$ cat src/rtl/cpu_pkg.sv
// cpu_pkg: shared op codes, register selects, flag bit positions and the
// output-stage state type for the CPU execute stage.
package cpu_pkg;

    localparam int OP_W      = 4;
    localparam int REG_SEL_W = 3;

    localparam int FLAG_Z = 7;
    localparam int FLAG_N = 6;
    localparam int FLAG_H = 5;
    localparam int FLAG_C = 4;

    typedef enum logic [OP_W-1:0] {
        ALU_ADD = 4'd0,
        ALU_ADC = 4'd1,
        ALU_SUB = 4'd2,
        ALU_SBC = 4'd3,
        ALU_AND = 4'd4,
        ALU_XOR = 4'd5,
        ALU_OR  = 4'd6,
        ALU_CP  = 4'd7,
        ALU_INC = 4'd8,
        ALU_DEC = 4'd9,
        ALU_RLC = 4'd10,
        ALU_RRC = 4'd11,
        ALU_RL  = 4'd12,
        ALU_RR  = 4'd13,
        ALU_CPL = 4'd14,
        ALU_DAA = 4'd15
    } alu_op_e;

    typedef enum logic [REG_SEL_W-1:0] {
        REG_B   = 3'd0,
        REG_C   = 3'd1,
        REG_D   = 3'd2,
        REG_E   = 3'd3,
        REG_H   = 3'd4,
        REG_L   = 3'd5,
        REG_HLM = 3'd6,
        REG_A   = 3'd7
    } reg_sel_e;

    typedef enum logic {
        OUT_EMPTY = 1'b0,
        OUT_FULL  = 1'b1
    } out_state_e;

endpackage

$ cat src/rtl/cpu_alu_core.sv
// cpu_alu_core: purely combinational SM83 8-bit ALU (op, operands, F in -> result, F out).
// Op 15 performs DAA only when CPU_ALU_DAA_EN is defined; otherwise it is a NOP.
module cpu_alu_core
    import cpu_pkg::*;
(
    input  alu_op_e    op_i,
    input  logic [7:0] a_i,
    input  logic [7:0] b_i,
    input  logic [7:4] flags_i,
    output logic [7:0] result_o,
    output logic [7:4] flags_o,
    output logic       wr_allowed_o
);

    logic [8:0] sum9;
    logic [4:0] nib5;
    logic       cin;
    logic       keepZ;
    logic       n;
    logic       h;
    logic       c;
`ifdef CPU_ALU_DAA_EN
    logic [7:0] daaCorr;
`endif

    always_comb begin
        result_o     = a_i;
        wr_allowed_o = 1'b1;
        keepZ        = 1'b0;
        n            = flags_i[FLAG_N];
        h            = flags_i[FLAG_H];
        c            = flags_i[FLAG_C];
        cin          = 1'b0;
        sum9         = '0;
        nib5         = '0;
`ifdef CPU_ALU_DAA_EN
        daaCorr      = '0;
`endif
        // 9-bit and 5-bit widened sums expose carry/borrow out of bit 7 and bit 3.
        unique case (op_i)
            ALU_ADD, ALU_ADC: begin
                cin      = (op_i == ALU_ADC) & flags_i[FLAG_C];
                sum9     = {1'b0, a_i} + {1'b0, b_i} + {8'h00, cin};
                nib5     = {1'b0, a_i[3:0]} + {1'b0, b_i[3:0]} + {4'h0, cin};
                result_o = sum9[7:0];
                n        = 1'b0;
                h        = nib5[4];
                c        = sum9[8];
            end
            ALU_SUB, ALU_SBC, ALU_CP: begin
                cin          = (op_i == ALU_SBC) & flags_i[FLAG_C];
                sum9         = {1'b0, a_i} - {1'b0, b_i} - {8'h00, cin};
                nib5         = {1'b0, a_i[3:0]} - {1'b0, b_i[3:0]} - {4'h0, cin};
                result_o     = sum9[7:0];
                n            = 1'b1;
                h            = nib5[4];
                c            = sum9[8];
                wr_allowed_o = (op_i != ALU_CP);
            end
            ALU_AND: begin
                result_o = a_i & b_i;
                n        = 1'b0;
                h        = 1'b1;
                c        = 1'b0;
            end
            ALU_XOR, ALU_OR: begin
                result_o = (op_i == ALU_XOR) ? (a_i ^ b_i) : (a_i | b_i);
                n        = 1'b0;
                h        = 1'b0;
                c        = 1'b0;
            end
            ALU_INC: begin
                nib5     = {1'b0, a_i[3:0]} + 5'd1;
                result_o = a_i + 8'd1;
                n        = 1'b0;
                h        = nib5[4];
            end
            ALU_DEC: begin
                nib5     = {1'b0, a_i[3:0]} - 5'd1;
                result_o = a_i - 8'd1;
                n        = 1'b1;
                h        = nib5[4];
            end
            ALU_RLC: begin
                result_o = {a_i[6:0], a_i[7]};
                n        = 1'b0;
                h        = 1'b0;
                c        = a_i[7];
            end
            ALU_RRC: begin
                result_o = {a_i[0], a_i[7:1]};
                n        = 1'b0;
                h        = 1'b0;
                c        = a_i[0];
            end
            ALU_RL: begin
                result_o = {a_i[6:0], flags_i[FLAG_C]};
                n        = 1'b0;
                h        = 1'b0;
                c        = a_i[7];
            end
            ALU_RR: begin
                result_o = {flags_i[FLAG_C], a_i[7:1]};
                n        = 1'b0;
                h        = 1'b0;
                c        = a_i[0];
            end
            ALU_CPL: begin
                result_o = ~a_i;
                n        = 1'b1;
                h        = 1'b1;
                keepZ    = 1'b1;
            end
            ALU_DAA: begin
`ifdef CPU_ALU_DAA_EN
                // Corrections are chosen from the original A, N, H and C.
                if (!flags_i[FLAG_N]) begin
                    if (flags_i[FLAG_C] || (a_i > 8'h99)) begin
                        daaCorr[7:4] = 4'h6;
                        c            = 1'b1;
                    end
                    if (flags_i[FLAG_H] || (a_i[3:0] > 4'h9)) begin
                        daaCorr[3:0] = 4'h6;
                    end
                    result_o = a_i + daaCorr;
                end else begin
                    if (flags_i[FLAG_C]) begin
                        daaCorr[7:4] = 4'h6;
                    end
                    if (flags_i[FLAG_H]) begin
                        daaCorr[3:0] = 4'h6;
                    end
                    result_o = a_i - daaCorr;
                end
                h = 1'b0;
`else
                keepZ = 1'b1;
`endif
            end
        endcase

        flags_o[FLAG_Z] = keepZ ? flags_i[FLAG_Z] : (result_o == 8'h00);
        flags_o[FLAG_N] = n;
        flags_o[FLAG_H] = h;
        flags_o[FLAG_C] = c;
    end

endmodule

$ cat src/rtl/cpu_alu_stage.sv
// cpu_alu_stage: ALU execute stage with a one-entry output register, stall handshake
// and the architectural F register. Define CPU_ALU_DAA_EN to enable DAA on op 15.
module cpu_alu_stage
    import cpu_pkg::*;
(
    input  logic                 i_clk,
    input  logic                 i_rst,
    input  logic                 i_valid,
    output logic                 o_ready,
    input  logic [OP_W-1:0]      i_op,
    input  logic [7:0]           i_op_a,
    input  logic [7:0]           i_op_b,
    input  logic [REG_SEL_W-1:0] i_dst,
    input  logic                 i_stall,
    output logic [REG_SEL_W-1:0] o_reg_wr_sel,
    output logic                 o_reg_wr_en,
    output logic [7:0]           o_reg_wr_data,
    input  logic                 i_f_wr_en,
    input  logic [7:0]           i_f_wr_data,
    output logic [7:0]           o_flags
);

    out_state_e state_q;
    reg_sel_e   wr_sel_q;
    logic [7:0] wr_data_q;
    logic       wr_allowed_q;
    logic [7:4] flags_q;

    alu_op_e    op;
    logic [7:0] result_d;
    logic [7:4] flags_d;
    logic       wr_allowed_d;
    logic       accept;
    logic       unusedFLow;

    assign op         = alu_op_e'(i_op);
    assign unusedFLow = ^i_f_wr_data[3:0];

    cpu_alu_core u_core (
        .op_i         (op),
        .a_i          (i_op_a),
        .b_i          (i_op_b),
        .flags_i      (flags_q),
        .result_o     (result_d),
        .flags_o      (flags_d),
        .wr_allowed_o (wr_allowed_d)
    );

    assign o_ready = (state_q == OUT_EMPTY) || !i_stall;
    assign accept  = i_valid && o_ready;

    // F is updated at accept so a back-to-back ADC/SBC sees the previous op's carry.
    always_ff @(posedge i_clk) begin
        if (!i_rst) begin
            state_q      <= OUT_EMPTY;
            wr_sel_q     <= REG_B;
            wr_data_q    <= '0;
            wr_allowed_q <= 1'b0;
            flags_q      <= '0;
        end else begin
            if (accept) begin
                state_q      <= OUT_FULL;
                wr_sel_q     <= reg_sel_e'(i_dst);
                wr_data_q    <= result_d;
                wr_allowed_q <= wr_allowed_d;
            end else if (!i_stall) begin
                state_q <= OUT_EMPTY;
            end

            if (i_f_wr_en) begin
                flags_q <= i_f_wr_data[7:4];
            end else if (accept) begin
                flags_q <= flags_d;
            end
        end
    end

    assign o_reg_wr_sel  = wr_sel_q;
    assign o_reg_wr_data = wr_data_q;
    assign o_reg_wr_en   = (state_q == OUT_FULL) && wr_allowed_q && !i_stall;
    assign o_flags       = {flags_q, 4'h0};

endmodule

$ cat config.mk
export PLATFORM = ihp-sg13g2
export DESIGN_NAME = cpu_alu_stage
export DESIGN_NICKNAME = d
export VERILOG_FILES = /design/src/rtl/cpu_pkg.sv /design/src/rtl/cpu_alu_core.sv /design/src/rtl/cpu_alu_stage.sv
export SDC_FILE = /design/constraint.sdc
export NUM_CORES = 1
export LEC_CHECK = 0
export BUFFER_PORTS_ARGS = -buffer_cell sg13g2_buf_4
export CAP_MARGIN = 40
export CORE_MARGIN = 20
export CORE_UTILIZATION = 50
export DETAILED_ROUTE_END_ITERATION = 7
export GPL_TIMING_DRIVEN = 0
export PLACE_DENSITY = 0.71
export SYNTH_ARGS = -nofsm -noshare
export SYNTH_HDL_FRONTEND = slang
export SYNTH_SLANG_ARGS = --single-unit
$ cat constraint.sdc
create_clock -name i_clk -period 1.8 [get_ports i_clk]
set_input_delay 0.09 -clock i_clk [delete_from_list [all_inputs] [get_ports i_clk]]
set_output_delay 0.09 -clock i_clk [all_outputs]
set_load 0.01 [all_outputs]
**After elaboration in Yosys (flattened, before gate mapping)**

Cells that the tools add are included.

- Output and inout port bits: 21
- Register bits: 17

- Equal/unequal tests: 18
- Add/sub/neg operators: 12
- Bitwise logic cells: 7
- Mux-type cells: 12
- Reduce and logical (&&, ||, !) cells: 26

Operators with widths:

| operator | count |
|---|---|
| case mux 8 bit (11 select lines) | 1 |
| equality test 4 bit (second input constant) | 8 |
| equality test 4 x 3 -> 1 bit (second input constant) | 4 |
| OR reduction 2 bit | 6 |
| OR reduction 10 bit | 1 |
| adder 8 x 8 -> 9 bit | 1 |
| adder 9 x 1 -> 9 bit | 1 |
| subtractor 8 x 8 -> 9 bit | 1 |
| subtractor 9 x 1 -> 9 bit | 1 |
| adder 8 x 1 -> 8 bit (second input constant) | 1 |
| AND 8 bit | 1 |
| equality test 4 x 2 -> 1 bit (second input constant) | 2 |
| zero test 8 bit | 1 |
| two-way mux 4 bit | 2 |
| two-way mux 8 bit | 1 |
| inverter 8 bit | 1 |
| bitwise OR 8 bit | 1 |
| AND reduction 2 bit | 4 |
| subtractor 8 x 1 -> 8 bit (second input constant) | 1 |
| XOR 8 bit | 1 |
| nonzero test 7 bit | 1 |
| case mux 1 bit (6 select lines) | 1 |
| nonzero test 6 bit | 1 |
| OR reduction 3 bit | 2 |
| 23 further kinds | 30 |

**Longest topological paths before layout**

- Word-level depth: 8
- Depth in mapped cells: 12
- Mapped depth without buffers: 9

**By module**

From an unflattened synthesis, not the netlist that was laid out.

- Cells, all modules: 513
- Area, all modules: 5740.0 µm²

By module, submodules not included:

| module | area an instance (µm²) | cells each | instances |
|---|---|---|---|
| cpu_alu_core | 4118.0 | 418 | 1 |
| cpu_alu_stage | 1622.1 | 95 | 1 |

**Least setup slack after synthesis**

OpenSTA, ideal clock, no wires.

- Kind: reg2reg
- Start point: reg flags_q[4] (netlist bit)
- End point: reg flags_q[7] (netlist bit)
- Stages on the path, launching flop included: 10
- Setup slack: 0.287 ns
- Required time: 1.683 ns
- Path buffers: 0
- Clock period less this slack: 1.513 ns
- Data arrival time: 1.396 ns
- Cells stage by stage: dfrbpq_1 nand2_2 a21oi_1 a221oi_1 o21ai_1 a21oi_1 mux2_1 a221oi_1 and4_1 a21o_1

- Cells in the longest elaborated chain, start to end: 7

Ends and longest elaborated chain:

| what | line | RTL |
|---|---|---|
| start: declaration | cpu_alu_stage.sv:27 | `logic [7:4] flags_q;` |
| start signal: assignment | cpu_alu_stage.sv:71 | `flags_q <= i_f_wr_data[7:4];` |
| start signal: assignment | cpu_alu_stage.sv:73 | `flags_q <= flags_d;` |
| AND 1 bit, on equally long branches | cpu_alu_core.sv:51, cpu_alu_core.sv:42 |  |
| subtractor 9 x 1 -> 9 bit or adder 9 x 1 -> 9 bit (tied branches) | cpu_alu_core.sv:52, cpu_alu_core.sv:43 |  |
| case mux 8 bit (11 select lines) (*) | cpu_alu_core.sv:40 | `unique case (op_i)` |
| zero test 8 bit (*) | cpu_alu_core.sv:142 | `flags_o[FLAG_Z] = keepZ ? flags_i[FLAG_Z] : (result_o == 8'h00);` |
| two-way mux 1 bit (*) | cpu_alu_core.sv:142 |  |
| two-way mux 4 bit (*) | cpu_alu_stage.sv:72 | `end else if (accept) begin` |
| two-way mux 4 bit (*) | cpu_alu_stage.sv:70 | `if (i_f_wr_en) begin` |

Every way passes the cells marked *; elsewhere a longest branch is shown, timed or not. The select of a mux whose other input is x is not followed.
A chain may end at the register's enable or synchronous reset.

**Worst setup path after layout**

- Start point: in i_op[3]
- End point: reg wr_data_q[2], in the netlist o_reg_wr_data[2]

- Cells in the longest elaborated chain, start to end: 4

Ends and longest elaborated chain:

| what | line | RTL |
|---|---|---|
| start: declaration | cpu_alu_stage.sv:10 | `input logic [OP_W-1:0] i_op,` |
| equality test 4 x 2 -> 1 bit or equality test 4 x 1 -> 1 bit (tied branches) | cpu_alu_core.sv:40, cpu_alu_core.sv:51, cpu_alu_core.sv:42 |  |
| AND 1 bit, on equally long branches | cpu_alu_core.sv:51, cpu_alu_core.sv:42 |  |
| subtractor 9 x 1 -> 9 bit or adder 9 x 1 -> 9 bit (tied branches) | cpu_alu_core.sv:52, cpu_alu_core.sv:43 |  |
| case mux 8 bit (11 select lines) (*) | cpu_alu_core.sv:40 |  |
| end signal: assignment | cpu_alu_stage.sv:64 | `wr_data_q <= result_d;` |
| end: declaration | cpu_alu_stage.sv:25 | `logic [7:0] wr_data_q;` |

Every way passes the cells marked *; elsewhere a longest branch is shown, timed or not.

==> impl_metrics.json <==
{
  "final_area_um2": 6349,
  "clockBufferDepth": 2,
  "grt-ovfl-total": 0,
  "drc": 0,
  "netlist.area_leader.share_pct": 16.13,
  "root_buffer": "buf_4",
  "fillers": 584,
  "crit_type": "in2reg",
  "postCtsHoldBufs": 0,
  "area_delta_synth_final_pct": 22.94,
  "leakagePower_nw": 255.0,
  "ios": 57,
  "dieArea_um2": 20060,
  "ys_seq_area_share_pct": 16.13,
  "syn_inst": 472,
  "timing.rr.end": "flags_q[7]",
  "fin_crit_ns": 1.719,
  "hold_viol": 0,
  "ys.flop_type": "dfrbpq_1",
  "tapCellCount": 0,
  "num_rows": 26,
  "die_y_um": 141.6,
  "dpl.hpwl_mm": 11.66,
  "vias": 3751,
  "postRouteAntennaNets": 0,
  "crit_path_end": "o_reg_wr_data[2]",
  "synth_cell_type_count": 34,
  "arrival_ns": 1.79,
  "register_area_um2": 834.6,
  "cts_buffers": 5,
  "r2r-start": "flags_q[4]",
  "drt_iter0_markers": 329,
  "multi_input_area_um2": 3778,
  "cts_max_level": 2,
  "startpoint": "i_op[3]",
  "drv_fanout": 0,
  "grt_max_degree": 9,
  "port_buffers": 36,
  "grt_pass1_vias": 3586,
  "worstHoldPathType": "in2reg",
  "cts_tree": "built",
  "cts.sinks": 17,
  "grt.total_usage_pct": 9.847,
  "worst_pin_slew_ns": 0.3157,
  "max_cap_violations": 0,
  "min_period_over_period_pct": 95.48,
  "antenna_found_initial": 0,
  "path_clk_slew_ns": 0.04,
  "synth_seq_cells": 17,
  "via_per_inst": 6.434,
  "drt-wirelength-per-cell_um": 24.80,
  "slew_headroom_pct": 87.41,
  "initial_core_util_pct": 51.88,
  "nNetsFinal": 618,
  "critPathLaunchType": "primary input",
  "first_pass_iters": 5,
  "clk_latency_ns": 0.19,
  "gp_congestion": 0.5103,
  "core_area_um2": 9954,
  "finClkSkew_ns": 0.001914,
  "setup_tns_ns": 0,
  "n_antenna_cell": 0,
  "die_w_um": 141.6,
  "synth_common_cells": "o21ai_1, nor2_1, nand2_1",
  "synth_warnings": 1,
  "syn-cell-area_um2": 5164,
  "max_freq_mhz": 581.8,
  "placed_area_um2": 6071,
  "required_ns": 1.87,
  "ir_drop_uv": 3490,
  "yosys.area.top_type": "dfrbpq_1",
  "end_kind": "flip-flop",
  "p_per_area_nw_per_um2": 204.7,
  "drt_wl_total_mm": 14.46,
  "reg2reg_setup_slack_ns": 0.14,
  "grt_pass1_wl_mm": 22.69,
  "status": "finished clean",
  "drive_above_1_share_pct": 14.92,
  "synthTopCellsByArea": "dfrbpq_1, o21ai_1, nor2_1",
  "worst-path-max-fanout": 8,
  "avgSynthCellArea_um2": 10.94,
  "r2r_cells": 10,
  "finalSetupViolations": 0,
  "yosysMostFrequentCell": "o21ai_1",
  "drv_slew": 0
}
## registers in the layout, indices dropped and copies added (netlist names)
| register | flops |
|---|---|
| o_reg_wr_data | 8 |
| flags_q | 4 |
| o_reg_wr_sel | 3 |
| state_q | 1 |
| wr_allowed_q | 1 |
## power breakdown
group          internal (mW)  total, mW  switching, mW
Sequential             0.545      0.556         0.0111
Combinational          0.240      0.542          0.303
Clock                  0.107      0.202         0.0946
## critical path, stage by stage
cell,delay (ns)
buf_4,0.08
buf_4,0.10
buf_1,0.15
buf_2,0.12
buf_2,0.14
buf_1,0.13
buf_2,0.15
o21ai_1,0.09
a22oi_1,0.09
nand3_1,0.11
buf_4,0.11
buf_1,0.06
buf_1,0.06
buf_1,0.06
buf_1,0.06
buf_1,0.07
nor2_1,0.06
nor3_1,0.04
## metal layers
layer / vias to the layer above / track usage, % / wire length (um)
Metal5: - / 0 / 14
Metal4: 4 / 0.1420 / 1084
Metal3: 174 / 15.63 / 6471
Metal2: 1741 / 24.75 / 6890
Metal1: 1832 / - / -
## how the worst min path moves through the flow
stage,startpoint,endpoint,slack [ns],cells past startpoint
2_1_floorplan,i_f_wr_data[4],flags_q[4],0.19,2
3_3_place_gp,i_dst[2],o_reg_wr_sel[2],0.26,3
3_5_place_dp,i_dst[2],o_reg_wr_sel[2],0.26,3
4_1_cts,i_dst[2],o_reg_wr_sel[2],0.07,3
5_1_grt,i_dst[2],o_reg_wr_sel[2],0.06,3
6_report,i_dst[2],o_reg_wr_sel[2],0.07,3
## per-stage QoR
step	instances	hold WS [ns]	power (mW)	worst slack (ns)	utilization (%)
final	583	0.06765	1.300	0.08132	63.78
after global routing	583	0.06294	1.369	-0.01807	63.78
after CTS	576	0.06624	1.274	0.005033	62.71
after detailed placement	561	0.2627	1.061	-0.4383	60.99
after global placement	527	0.2608	1.035	-0.06163	58.51
after floorplan	491	0.1929	0.8893	0.2865	-
## logic make-up (layout without fill, tap and decap cells)
family	count (synthesis)	after routing	share of synthesized area, %
other	2	21	0.2811
DFF	17	17	16.13
and+or+nand+nor	218	218	36.16
AOI/OAI and AO/OA	135	135	26.16
muxes	10	10	3.514
buffers and inverters	67	159	11.28
xor gates and xnor gates	23	23	6.466
## placed cells by master, fill, tap and decap left out, types with 3 or more instances in the layout
cell,count
buf_1,65
o21ai_1,56
buf_4,53
nand2_1,52
nor2_1,52
a21oi_1,37
a22oi_1,23
inv_1,20
nor2b_1,19
buf_2,18
xnor2_1,18
nand2b_1,18
nor3_1,18
tiehi,17
and2_1,16
nand3_1,16
dfrbpq_1,16
a221oi_1,11
mux2_1,10
xor2_1,5
a21oi_2,4
or2_1,4
nor4_2,4
nand4_1,4
a21o_1,4
and3_1,4
tielo,4
buf_8,3
## final cells by class
cell class	count	area share (%)
multi-input cells	386	59.50
clock buffers	5	1.143
repair buffers	84	14.38
clock inverters	3	0.2572
flip-flops and latches	17	13.15
tie cells	21	2.401
plain buffers	50	7.716
inverters	17	1.458
## repair_timing
| item | 4_1_cts | 5_1_grt |
|---|---|---|
| gates cloned | 0 | 0 |
| gates resized for setup | 8 | 12 |
| setup buffers | 7 | 7 |
| pin swaps | 3 | 7 |
| setup endpoints to repair | 2 | 4 |
No activity file was read; power rests on OpenSTA's default activity.
